File: config.mk
export PLATFORM = asap7
export DESIGN_NAME = vadd_const_pipe_flat
export DESIGN_NICKNAME = d
export VERILOG_FILES = /design/src/rtl/vadd_const_pipe_pkg.sv /design/src/rtl/vadd_const_pipe_if.sv /design/src/rtl/vadd_const_pipe_lane.sv /design/src/rtl/vadd_const_pipe.sv /design/src/flat_wrapper.sv
export SDC_FILE = /design/constraint.sdc
export NUM_CORES = 1
export LEC_CHECK = 0
export BUFFER_PORTS_ARGS = -buffer_cell BUFx4_ASAP7_75t_R
export CAP_MARGIN = 20
export CORE_MARGIN = 1
export CORE_UTILIZATION = 55
export CORNER = BC
export DETAILED_ROUTE_END_ITERATION = 16
export PLACE_DENSITY = 0.83
export SLEW_MARGIN = 10
export SYNTH_ARGS = -nofsm -noshare
export SYNTH_HDL_FRONTEND = slang
export SYNTH_SLANG_ARGS = --single-unit
File: constraint.sdc
# times in ps, capacitances in fF
create_clock -name clock -period 298 [get_ports clock]
set_input_delay 44.7 -clock clock [delete_from_list [all_inputs] [get_ports clock]]
set_output_delay 44.7 -clock clock [all_outputs]
set_load 5 [all_outputs]
File: src/rtl/vadd_const_pipe_pkg.sv
// Shared types and constants for the per-lane vector add/sub-by-constant pipeline.
package vadd_const_pipe_pkg;

    localparam int MAX_LANES = 8;
    localparam int MAX_WIDTH = 24;

    typedef enum logic {
        OP_ADD = 1'b0,
        OP_SUB = 1'b1
    } op_e;

    typedef logic [MAX_WIDTH-1:0] elem_max_t;

    // cfg_lane needs at least one bit even for a single-lane build
    function automatic int lane_idx_w(input int lanes);
        return (lanes > 1) ? $clog2(lanes) : 1;
    endfunction

endpackage

File: src/rtl/vadd_const_pipe_if.sv
// Stream-in / stream-out handshake plus constant-file write port.
interface vadd_const_pipe_if #(
    parameter int LANES = 4,
    parameter int WIDTH = 8
);
    localparam int LW = vadd_const_pipe_pkg::lane_idx_w(LANES);

    logic                   in_valid;
    logic                   in_ready;
    logic [LANES*WIDTH-1:0] in_data;
    logic                   in_sub;
    logic                   out_valid;
    logic                   out_ready;
    logic [LANES*WIDTH-1:0] out_data;
    logic                   cfg_we;
    logic [LW-1:0]          cfg_lane;
    logic [WIDTH-1:0]       cfg_data;

    modport master (
        output in_valid, in_data, in_sub, out_ready, cfg_we, cfg_lane, cfg_data,
        input  in_ready, out_valid, out_data
    );

    modport slave (
        input  in_valid, in_data, in_sub, out_ready, cfg_we, cfg_lane, cfg_data,
        output in_ready, out_valid, out_data
    );

endinterface

File: src/rtl/vadd_const_pipe_lane.sv
// One lane: element +/- constant. VADD_CONST_PIPE_SAT_EN selects unsigned
// saturation instead of modulo-2^WIDTH wrap.
module vadd_lane
    import vadd_const_pipe_pkg::*;
#(
    parameter int WIDTH = 8
) (
    input  logic [WIDTH-1:0] elem_i,
    input  logic [WIDTH-1:0] cnst_i,
    input  op_e              op_i,
    output logic [WIDTH-1:0] res_o
);

`ifdef VADD_CONST_PIPE_SAT_EN
    logic [WIDTH:0] sum;
    logic [WIDTH:0] dif;

    assign sum = {1'b0, elem_i} + {1'b0, cnst_i};
    assign dif = {1'b0, elem_i} - {1'b0, cnst_i};

    // top bit is carry-out for add, borrow for sub
    always_comb begin
        res_o = sum[WIDTH-1:0];
        if (op_i == OP_SUB) res_o = dif[WIDTH] ? '0 : dif[WIDTH-1:0];
        else if (sum[WIDTH]) res_o = '1;
    end
`else
    assign res_o = (op_i == OP_SUB) ? elem_i - cnst_i : elem_i + cnst_i;
`endif

endmodule

File: src/rtl/vadd_const_pipe.sv
// Two-stage SIMD add/sub-by-per-lane-constant pipeline with ready/valid flow control.
// Optional saturation via VADD_CONST_PIPE_SAT_EN (implemented in vadd_lane).
module vadd_const_pipe
    import vadd_const_pipe_pkg::*;
#(
    parameter int LANES = 4,
    parameter int WIDTH = 8
) (
    input  logic              clock,
    input  logic              reset,
    vadd_const_pipe_if.slave  bus
);

    typedef logic [LANES-1:0][WIDTH-1:0] vec_t;

    vec_t       consts_q;
    vec_t       s1_data_q;
    vec_t       s1_const_q;
    op_e        s1_op_q;
    vec_t       s2_data_q;
    vec_t       s2_data_d;
    vec_t       in_vec;
    logic [2:1] vld_q;
    logic       s2_adv;
    logic       s1_adv;

    assign in_vec = bus.in_data;

    // S2 loads when empty or being drained; S1 loads whenever it can hand off
    assign s2_adv = !vld_q[2] || bus.out_ready;
    assign s1_adv = !vld_q[1] || s2_adv;

    assign bus.in_ready  = s1_adv;
    assign bus.out_valid = vld_q[2];
    assign bus.out_data  = s2_data_q;

    always_ff @(posedge clock or negedge reset) begin
        if (!reset) begin
            consts_q <= '0;
        end else if (bus.cfg_we && (int'(bus.cfg_lane) < LANES)) begin
            consts_q[bus.cfg_lane] <= bus.cfg_data;
        end
    end

    // S1 snapshots the constants so later cfg writes never touch in-flight vectors
    always_ff @(posedge clock or negedge reset) begin
        if (!reset) begin
            vld_q      <= '0;
            s1_data_q  <= '0;
            s1_const_q <= '0;
            s1_op_q    <= OP_ADD;
            s2_data_q  <= '0;
        end else begin
            if (s1_adv) begin
                vld_q[1] <= bus.in_valid;
                if (bus.in_valid) begin
                    s1_data_q  <= in_vec;
                    s1_const_q <= consts_q;
                    s1_op_q    <= op_e'(bus.in_sub);
                end
            end
            if (s2_adv) begin
                vld_q[2] <= vld_q[1];
                if (vld_q[1]) s2_data_q <= s2_data_d;
            end
        end
    end

    for (genvar i = 0; i < LANES; i++) begin : g_lane
        vadd_lane #(.WIDTH(WIDTH)) u_lane (
            .elem_i (s1_data_q[i]),
            .cnst_i (s1_const_q[i]),
            .op_i   (s1_op_q),
            .res_o  (s2_data_d[i])
        );
    end

endmodule

File: src/flat_wrapper.sv
// flat-port wrapper written by rule: the top's interface ports become plain ports
module vadd_const_pipe_flat import vadd_const_pipe_pkg::*;
#(
    parameter int LANES = 4,
    parameter int WIDTH = 8
)
  (clock, reset, bus_in_valid, bus_in_data, bus_in_sub, bus_out_ready, bus_cfg_we, bus_cfg_lane, bus_cfg_data, bus_in_ready, bus_out_valid, bus_out_data);
  vadd_const_pipe_if #(.LANES(LANES), .WIDTH(WIDTH)) bus_i ();
  input  logic clock;
  input  logic reset;
  input wire logic [$bits(bus_i.in_valid)-1:0] bus_in_valid;
  input wire logic [$bits(bus_i.in_data)-1:0] bus_in_data;
  input wire logic [$bits(bus_i.in_sub)-1:0] bus_in_sub;
  input wire logic [$bits(bus_i.out_ready)-1:0] bus_out_ready;
  input wire logic [$bits(bus_i.cfg_we)-1:0] bus_cfg_we;
  input wire logic [$bits(bus_i.cfg_lane)-1:0] bus_cfg_lane;
  input wire logic [$bits(bus_i.cfg_data)-1:0] bus_cfg_data;
  output wire logic [$bits(bus_i.in_ready)-1:0] bus_in_ready;
  output wire logic [$bits(bus_i.out_valid)-1:0] bus_out_valid;
  output wire logic [$bits(bus_i.out_data)-1:0] bus_out_data;
  assign bus_i.in_valid = bus_in_valid;
  assign bus_i.in_data = bus_in_data;
  assign bus_i.in_sub = bus_in_sub;
  assign bus_i.out_ready = bus_out_ready;
  assign bus_i.cfg_we = bus_cfg_we;
  assign bus_i.cfg_lane = bus_cfg_lane;
  assign bus_i.cfg_data = bus_cfg_data;
  assign bus_in_ready = bus_i.in_ready;
  assign bus_out_valid = bus_i.out_valid;
  assign bus_out_data = bus_i.out_data;
  vadd_const_pipe #(.LANES(LANES), .WIDTH(WIDTH)) u_core (.clock(clock), .reset(reset), .bus(bus_i));
endmodule
File: asap7_excerpts/config.mk
# From asap7/config.mk (excerpt)
# A value set with ?= is a default, which the design's own settings replace.
export DONT_USE_CELLS          = *x1p*_ASAP7* *xp*_ASAP7*
export DONT_USE_CELLS          += SDF* ICG*
export IO_PLACER_H             ?= M4
export IO_PLACER_V             ?= M5
export PLACE_DENSITY ?= 0.60
export MIN_ROUTING_LAYER       ?= M2
export MIN_CLK_ROUTING_LAYER   ?= M4
export MAX_ROUTING_LAYER       ?= M7
File: asap7_excerpts/tech.lef
# From asap7/lef/asap7_tech_1x_201209.lef (excerpt)
LAYER M2
  TYPE ROUTING ;
  DIRECTION HORIZONTAL ;
  WIDTH 0.018 ;
  PITCH 0.045 0.036 ;
END M2
LAYER M3
  TYPE ROUTING ;
  DIRECTION VERTICAL ;
  PITCH 0.036 ;
  WIDTH 0.018 ;
END M3
LAYER M4
  TYPE ROUTING ;
  DIRECTION HORIZONTAL ;
  PITCH 0.048 ;
  WIDTH 0.024 ;
END M4
LAYER M5
  TYPE ROUTING ;
  DIRECTION VERTICAL ;
  PITCH 0.048 ;
  WIDTH 0.024 ;
END M5
LAYER M6
  TYPE ROUTING ;
  DIRECTION HORIZONTAL ;
  PITCH 0.064 ;
  WIDTH 0.032 ;
END M6
LAYER M7
  TYPE ROUTING ;
  DIRECTION VERTICAL ;
  PITCH 0.064 ;
  WIDTH 0.032 ;
  TYPE ROUTING ;
  DIRECTION VERTICAL ;
END M7
# From asap7/lef/asap7sc7p5t_28_R_1x_220121a.lef (excerpt)
SITE asap7sc7p5t
  CLASS CORE ;
  SIZE 0.054 BY 0.270 ;
END asap7sc7p5t
File: asap7_excerpts/setRC.tcl
# From asap7/setRC.tcl (excerpt)
# kohm/um and fF/um, for estimates until the routed wires are extracted.
set_layer_rc -layer M2 -resistance 4.62311E-02 -capacitance 1.84542E-01
set_layer_rc -layer M3 -resistance 3.63251E-02 -capacitance 1.53955E-01
set_layer_rc -layer M4 -resistance 2.03083E-02 -capacitance 1.89434E-01
set_layer_rc -layer M5 -resistance 1.93005E-02 -capacitance 1.71593E-01
set_layer_rc -layer M6 -resistance 1.18619E-02 -capacitance 1.76146E-01
set_layer_rc -layer M7 -resistance 1.25311E-02 -capacitance 1.47030E-01
set_wire_rc -signal -resistance 3.23151E-02 -capacitance 1.73323E-01
set_wire_rc -clock -resistance 5.13971E-02 -capacitance 1.44549E-01
File: asap7_excerpts/cells.lib
/* Parts of the Liberty data used for synthesis and timing (excerpt, values as in the source). It
   holds, for a selection of cell families, the type with the most total area after synthesis. Some
   cells of the worst setup path after layout are included. Some of that path's arcs have their
   delay table, in full. Where several tables fit an arc's edges, the slowest sets its delay; tables
   that set no delay on this path are left out. Further tables are examples, with their first few
   index points only. All files have the units and conditions of the first. Everything else is left
   out. */
/* asap7/lib/NLDM/asap7sc7p5t_AO_RVT_FF_nldm_211120.lib.gz */
library (asap7sc7p5t_AO_RVT_FF_nldm_211120) {
  delay_model : table_lookup;
  capacitive_load_unit (1,ff);
  leakage_power_unit : "1pW";
  time_unit : "1ps";
  voltage_unit : "1V";
  nom_temperature : 0;
  nom_voltage : 0.77;
  operating_conditions (PVT_0P77V_0C) {
    process : 1;
    temperature : 0;
    voltage : 0.77;
  }
  cell (AO21x1_ASAP7_75t_R) {
    area : 0.08748;
    leakage_power () {
      value : 82.0151;
    }
    pin (Y) {
      direction : output;
      function : "(A1 * A2) + (B)";
    }
    pin (A1) {
      direction : input;
      capacitance : 0.620008;
    }
    pin (A2) {
      direction : input;
      capacitance : 0.634173;
    }
    pin (B) {
      direction : input;
      capacitance : 0.634463;
    }
  }
}
/* asap7/lib/NLDM/asap7sc7p5t_INVBUF_RVT_FF_nldm_220122.lib.gz */
library (asap7sc7p5t_INVBUF_RVT_FF_nldm_211120) {
  lu_table_template (delay_template_7x7_x1) {
    variable_1 : input_net_transition;
    variable_2 : total_output_net_capacitance;
  }
  cell (INVx1_ASAP7_75t_R) {
    area : 0.04374;
    pin (Y) {
      direction : output;
      function : "!A";
      timing () {
        related_pin : "A";
        timing_sense : negative_unate;
        timing_type : combinational;
        cell_fall (delay_template_7x7_x1) {
          index_1 ("5, 10, 20, 40, 80, 160, 320");
          index_2 ("0.72, 1.44, 2.88, 5.76, 11.52, 23.04, 46.08");
          values ( \
            "4.69356, 6.37879, 9.72935, 16.3992, 29.7051, 56.2699, 109.458", \
            "5.91043, 7.93671, 11.3697, 17.9746, 31.2557, 57.8164, 110.967", \
            "7.4414, 10.1602, 14.3589, 21.2492, 34.4354, 61.0358, 114.182", \
            "9.35102, 13.0167, 18.6943, 27.2499, 40.9069, 67.4718, 120.526", \
            "11.6061, 16.525, 24.021, 35.6269, 53.035, 80.1167, 133.667", \
            "14.0438, 20.6049, 30.6629, 45.8437, 69.4384, 104.651, 159.314", \
            "15.9662, 24.7547, 38.2493, 58.9832, 90.5531, 137.12, 207.424" \
          );
        }
      }
    }
    pin (A) {
      direction : input;
      capacitance : 0.683716;
    }
  }
}
/* asap7/lib/NLDM/asap7sc7p5t_OA_RVT_FF_nldm_211120.lib.gz */
library (asap7sc7p5t_OA_RVT_FF_nldm_211120) {
  cell (OA21x2_ASAP7_75t_R) {
    area : 0.10206;
    leakage_power () {
      value : 118.393;
    }
    pin (Y) {
      direction : output;
      function : "(A1 * B) + (A2 * B)";
    }
    pin (A1) {
      direction : input;
      capacitance : 0.618357;
    }
    pin (A2) {
      direction : input;
      capacitance : 0.64849;
    }
    pin (B) {
      direction : input;
      capacitance : 0.636321;
    }
  }
}
/* asap7/lib/NLDM/asap7sc7p5t_SIMPLE_RVT_FF_nldm_211120.lib.gz */
library (asap7sc7p5t_SIMPLE_RVT_FF_nldm_250407) {
  lu_table_template (delay_template_7x7) {
    variable_1 : input_net_transition;
    variable_2 : total_output_net_capacitance;
  }
  cell (FAx1_ASAP7_75t_R) {
    area : 0.20412;
    pin (CON) {
      direction : output;
      function : "(!A * !B) + (!A * !CI) + (!B * !CI)";
      timing () {
        related_pin : "B";
        timing_sense : negative_unate;
        timing_type : combinational;
        when : "(!A * CI)";
        cell_rise (delay_template_7x7) {
          index_1 ("5, 10, 20, 40, 80, 160, 320");
          index_2 ("0.72, 1.44, 2.88, 5.76, 11.52, 23.04, 46.08");
          values ( \
            "14.9759, 18.8182, 26.2972, 41.0202, 70.279, 128.663, 245.347", \
            "16.3148, 20.2073, 27.7432, 42.5337, 71.8352, 130.242, 246.927", \
            "19.2649, 23.1567, 30.7468, 45.6211, 74.9843, 133.427, 250.156", \
            "24.4961, 29.095, 36.9912, 51.918, 81.3386, 139.82, 256.619", \
            "31.6941, 37.6216, 47.7828, 64.6741, 94.174, 152.795, 269.568", \
            "41.9526, 49.5705, 62.6041, 84.5851, 119.745, 178.89, 295.66", \
            "57.4258, 66.7997, 83.5005, 111.883, 157.553, 229.452, 348.176" \
          );
        }
      }
    }
    pin (SN) {
      direction : output;
      function : "(A * B * !CI) + (A * !B * CI) + (!A * B * CI) + (!A * !B * !CI)";
    }
    pin (A) {
      direction : input;
      capacitance : 2.04328;
    }
    pin (B) {
      direction : input;
      capacitance : 2.24198;
    }
    pin (CI) {
      direction : input;
      capacitance : 1.65129;
    }
  }
  cell (NAND2x1_ASAP7_75t_R) {
    area : 0.08748;
    cell_leakage_power : 73.0228;
    leakage_power () {
      value : 73.0228;
    }
    pin (Y) {
      direction : output;
      function : "(!A) + (!B)";
    }
    pin (A) {
      direction : input;
      capacitance : 1.07898;
    }
    pin (B) {
      direction : input;
      capacitance : 1.08055;
    }
  }
  cell (XNOR2x2_ASAP7_75t_R) {
    area : 0.16038;
    cell_leakage_power : 154.365;
    leakage_power () {
      value : 154.365;
    }
    pin (Y) {
      direction : output;
      function : "(A * B) + (!A * !B)";
      timing () {
        related_pin : "B";
        timing_sense : negative_unate;
        timing_type : combinational;
        when : "!A";
        cell_fall (delay_template_7x7) {
          index_1 ("5, 10, 20, 40, 80, 160, 320");
          index_2 ("1.44, 2.88, 5.76, 11.52, 23.04, 46.08, 92.16");
          values ( \
            "24.56, 27.1547, 31.4057, 38.8004, 52.5193, 79.3931, 132.907", \
            "25.7601, 28.3497, 32.6001, 39.9901, 53.7281, 80.5736, 134.113", \
            "27.6704, 30.2613, 34.5213, 41.9206, 55.6373, 82.525, 136.033", \
            "30.3133, 32.8804, 37.1038, 44.4967, 58.2212, 85.0833, 138.608", \
            "34.0129, 36.5606, 40.8017, 48.1692, 61.8567, 88.7215, 142.259", \
            "38.8308, 41.4018, 45.6585, 53.0398, 66.7461, 93.5975, 147.034", \
            "44.7823, 47.3656, 51.6344, 59.0338, 72.7726, 99.6366, 153.142" \
          );
        }
      }
    }
    pin (A) {
      direction : input;
      capacitance : 1.08224;
    }
    pin (B) {
      direction : input;
      capacitance : 1.01434;
    }
  }
}
/* asap7/lib/NLDM/asap7sc7p5t_SEQ_RVT_FF_nldm_220123.lib */
library (asap7sc7p5t_SEQ_RVT_FF_nldm_220123) {
  power_lut_template (passive_power_template_7x1) {
    variable_1 : input_transition_time;
  }
  cell (DFFASRHQNx1_ASAP7_75t_R) {
    area : 0.37908;
    leakage_power () {
      value : 190.671;
    }
    pin (QN) {
      direction : output;
      function : "IQN";
    }
    pin (CLK) {
      direction : input;
      capacitance : 0.503152;
      internal_power () {
        when : "(!D * !RESETN * !SETN * !QN)";
        rise_power (passive_power_template_7x1) {
          index_1 ("5, 10, 20");
          values ( \
            "0.3345, 0.32966, 0.324972" \
          );
        }
      }
    }
    pin (D) {
      direction : input;
      capacitance : 0.623429;
    }
    pin (RESETN) {
      direction : input;
      capacitance : 0.802909;
    }
    pin (SETN) {
      direction : input;
      capacitance : 1.16446;
    }
    ff (IQN,IQNN) {
      clear : "!SETN";
      clocked_on : "CLK";
      next_state : "!D";
      preset : "!RESETN";
    }
  }
}
; ---- Use of the excerpt's cells after synthesis
[synth_cells_by_type]
columns = cell, count, area_um2
row1 = DFFASRHQNx1, 131, 49.659
row2 = AO21x1, 95, 8.311
row3 = XNOR2x2, 45, 7.217
row4 = NAND2x1, 77, 6.736
row5 = OA21x2, 63, 6.430
row6 = INVx1, 80, 3.499
row7 = FAx1, 8, 1.633
row8 = other types (37), 377, 41.961
row9 = all cells, 876, 125.446

; ---- Worst setup path after layout, arc by arc
; Loads are pin plus wire capacitance. Wire resistance can move a delay away from a plain table lookup.
[layout_path_start]
kind = reg-to-reg
launch_clk_at_ps = 60.7
[layout_path_arcs]
columns = cell, pins, edges, wire_delay_in_ps, input_transition_ps, fanout, load_fF, arc_delay_ps
row1 = DFFASRHQNx1, CLK -> QN, rise -> fall, 0.0, 11.9, 1, 1.57, 43.0
row2 = BUFx6f, A -> Y, fall -> fall, 0.2, 20.0, 13, 15.97, 21.5
row3 = NAND2x1, A -> Y, fall -> rise, 3.4, 21.3, 1, 1.15, 14.0
row4 = XNOR2x2, B -> Y, rise -> fall, 0.1, 14.9, 1, 2.08, 27.8
row5 = FAx1, A -> CON, fall -> rise, 0.1, 10.4, 3, 2.06, 22.5
row6 = INVx1, A -> Y, rise -> fall, 0.1, 38.8, 2, 3.58, 20.4
row7 = FAx1, B -> CON, fall -> rise, 0.2, 26.8, 2, 1.94, 27.8
row8 = INVx1, A -> Y, rise -> fall, 0.2, 38.8, 1, 0.64, 8.8
row9 = OA31x2, B1 -> Y, fall -> fall, 0.0, 11.0, 1, 1.30, 20.7
row10 = OA31x2, A3 -> Y, fall -> fall, 0.1, 9.3, 3, 3.12, 20.4
row11 = OR4x1, B -> Y, fall -> fall, 0.3, 14.3, 1, 0.52, 24.8
row12 = OA211x2, C -> Y, fall -> fall, 0.0, 10.3, 1, 0.76, 27.4
[layout_path_end]
arrival_time_ps = 344.7
t_required_ps = 353.9
setup_slack_ps = 9.2

==> flow_summary_export.csv <==
group,metric,value,unit
global_routing,grt_util_all_layers,9.87,%
sta,tightest_slew,108,ps
global_routing,grt_pass1_vias,7694,
floorplan,core,224,sq um
routing,route.m3.wl,1160,um
synthesis,synth_xor_area_share,8.19,%
finish,synthToLayoutAreaGrowth,17.0,%
clocking,cts_tree,"done",
routing,vias,8670,
global_routing,grt_max_degree,49,
finish,drive_gt1_share,31.2,%
routing,dr.pass1.iters,3,
synthesis,async_flop_share,100,%
synthesis,synth_compound_area_share,21.0,%
placed_design,globalplace.congestion,0.574,
synthesis,yosysWarnings,1,
floorplan,die_w,17.1,um
floorplan,die_area,292,sq um
clocking,clock-root-buffer,"BUFx4",
global_routing,grt_pass1_wl,3830,um
clocking,clkSinkCount,131,
sta,rsz0062_at_grt,"no",
synthesis,synth_ff_type,"DFFASRHQNx1",
routing,drc,0,
finish,layout.nets,1144,
floorplan,rows,55,
critical_path,critical_path.startpoint_type,"flop",
critical_path,required,354,ps
synthesis,syn_area,125,sq um
floorplan,die_h,17.1,um
flow_run,maxCapViolCount,0,
sta,fin_setup_tns,0,ps
synthesis,syn_avg_cell_area,0.143,sq um
clocking,postCtsSetupBuffers,0,
synthesis,synth-simple-area-share,22.4,%
routing,wl_m2,917,um
placed_design,io_buffer_count,81,
power_and_ir_drop,vdd_drop_max,6250,uV
sta,fmax,3.46,GHz
critical_path,worst-path-max-fanout,13,
routing,wl_m4,249,um
critical_path,worstPathArrival,345,ps
finish,nFillCells,1125,
routing,drt_iter0_markers,171,
finish,n_antenna_cell,0,
clocking,h-tree-depth,4,
power_and_ir_drop,power,3.25,mW
floorplan,start_util,56.1,%
power_and_ir_drop,powerDensity,22200,nW/um^2
clocking,path_clk_slew,12,ps
routing,routed_wirelength,2390,um
sta,clock_skew,5.45,ps
sta,drv_slew,0,
synthesis,yosysSeqAreaShare,39.6,%
sta,finalSetupViolCount,0,
routing,top_layer_used,"M5",
sta,max_slew_margin,66.3,%
sta,timing.hold.ws,3.64,ps
run_status,outcome,"complete, no violations",
clocking,cts_buffer_depth,2,
synthesis,synth-seq-cells,131,
sta,finalCritPeriodShare,96.9,%
synthesis,synthAdderAreaFrac,1.51,%
clocking,clk_latency,63,ps
critical_path,cp-end-kind,"flop",
clocking,cts_buffers,17,
placed_design,hpwl,1740,um
routing,ant_nets,0,
power_and_ir_drop,p_leak,78.2,nW
critical_path,path_class,"reg -> reg",
sta,hold_viol,0,
synthesis,netlist_instances,876,
min_path,worstHoldPathType,"in -> reg",
sta,fin_crit,289,ps
floorplan,io_pins,82,
global_routing,grt_overflow,0,
synthesis,synth_cell_types,44,
synthesis,synth_comb_area_leader,"simple AND/OR/NAND/NOR gates",
routing,wl_per_cell,1.98,um
routing,via_per_inst,7.17,
==> cell usage after synthesis (all sizes together) (8+ instances only) <==
cell	n	share of area, %
INV	81	2.8
AND2	17	1.2
AO31	10	1.9
FA	8	1.3
AO21	95	6.6
OA21	63	5.1
BUF	67	4.3
NAND3	13	1.7
XOR2	18	2.3
AOI21	22	2.0
NOR2	57	4.0
AND3	55	3.8
XNOR2	46	5.9
OR3	23	1.6
AND4	11	0.91
NAND2	77	5.4
DFFASRHQN	131	40
OR4	13	1.1
==> cells by family after synthesis <==
| family | after synthesis |
|---|---|
| compound gates | 233 |
| xor+xnor | 64 |
| fa+ha+maj | 10 |
| buf+inv | 148 |
| flops | 131 |
| other cells | 1 |
| simple gates | 289 |
==> area by class of cell <==
class / instances / area, sq um / share of cell area (%)
tie: 131 / 5.73 / 3.91
clock inverter: 9 / 1.05 / 0.715
tap: 110 / 3.21 / 2.19
inverter: 81 / 3.57 / 2.43
sequential: 131 / 49.7 / 33.8
clock buffer: 21 / 4.14 / 2.82
timing repair buffer: 130 / 12.6 / 8.61
multi-input combinational: 596 / 66.7 / 45.5
==> flip-flops by register name, summed over array words and instances, names as in the netlist <==
signal	flops
u_core.s1_data_q	32
u_core.bus.out_data	32
u_core.vld_q	2
u_core.s1_op_q	1
u_core.consts_q	32
u_core.s1_const_q	32
==> layer usage <==
| layer | GRT usage (%) | vias up |
|---|---|---|
| M6 | 0 | 0 |
| M5 | 2.76 | 0 |
| M4 | 1.99 | 63 |
| M3 | 18.8 | 541 |
| M7 | 0 | - |
| M1 | - | 3242 |
| M2 | 25.1 | 4824 |
==> where the power goes <==
part	leakage, nW	switching (mW)	total, mW	internal, mW
Sequential	15.6	0.156	0.976	0.820
Combinational	58.0	0.758	1.58	0.821
Clock	4.58	0.292	0.700	0.409
==> critical path: stages (launching register included) <==
cell and delay, ps:
DFFASRHQNx1 43, BUFx6f 21, NAND2x1 14, XNOR2x2 28
FAx1 22, INVx1 20, FAx1 28, INVx1 9
OA31x2 21, OA31x2 20, OR4x1 25, OA211x2 27
==> placed cells by master, fill, tap and decap left out, drive strengths merged, types with 10 or more instances in the layout <==
cell         n
NAND2       77
AND2        17
XNOR2       46
OA21        63
AND4        11
DFFASRHQN  131
NOR2        57
BUF        151
XOR2        18
AND3        55
INV         89
OR3         23
AO31        10
NAND3       13
AOI21       22
TIEHI      131
AO21        95
OR4         13
==> stage by stage <==
| step | worst slack (ps) | instances | util, % | cell area, sq um |
|---|---|---|---|---|
| after floorplan | 1.47 | 1006 | - | 131 |
| after global placement | 17.2 | 1157 | 62.5 | 140 |
| after detailed placement | 13.4 | 1157 | 62.5 | 140 |
| after CTS | 10.3 | 1198 | 65.2 | 146 |
| after global routing | 0.904 | 1209 | 65.6 | 147 |
| final | 9.20 | 1209 | 65.6 | 147 |
==> final timing paths <==
path                                           start  slack [ps]  cells past startpoint                      to
worst max-delay path                  u_core.s1_op_q           9                     11  u_core.bus.out_data[7]
worst min-delay path                 bus_in_data[28]           4                      2    u_core.s1_data_q[28]
worst max register to register        u_core.s1_op_q           9                     11  u_core.bus.out_data[7]
worst min register to register  u_core.s1_const_q[7]          41                      1    u_core.s1_const_q[7]
max in group asynchronous                      reset         208                      3    u_core.s1_data_q[29]
min in group asynchronous                      reset           9                      2      u_core.consts_q[7]
==> repair_timing <==
item,CTS,global route
endpoints found under the hold margin,19,13
endpoints found under the setup margin,0,0
gates resized for setup,0,0
hold buffers,11,11
Power figures use the tool's default switching activity.
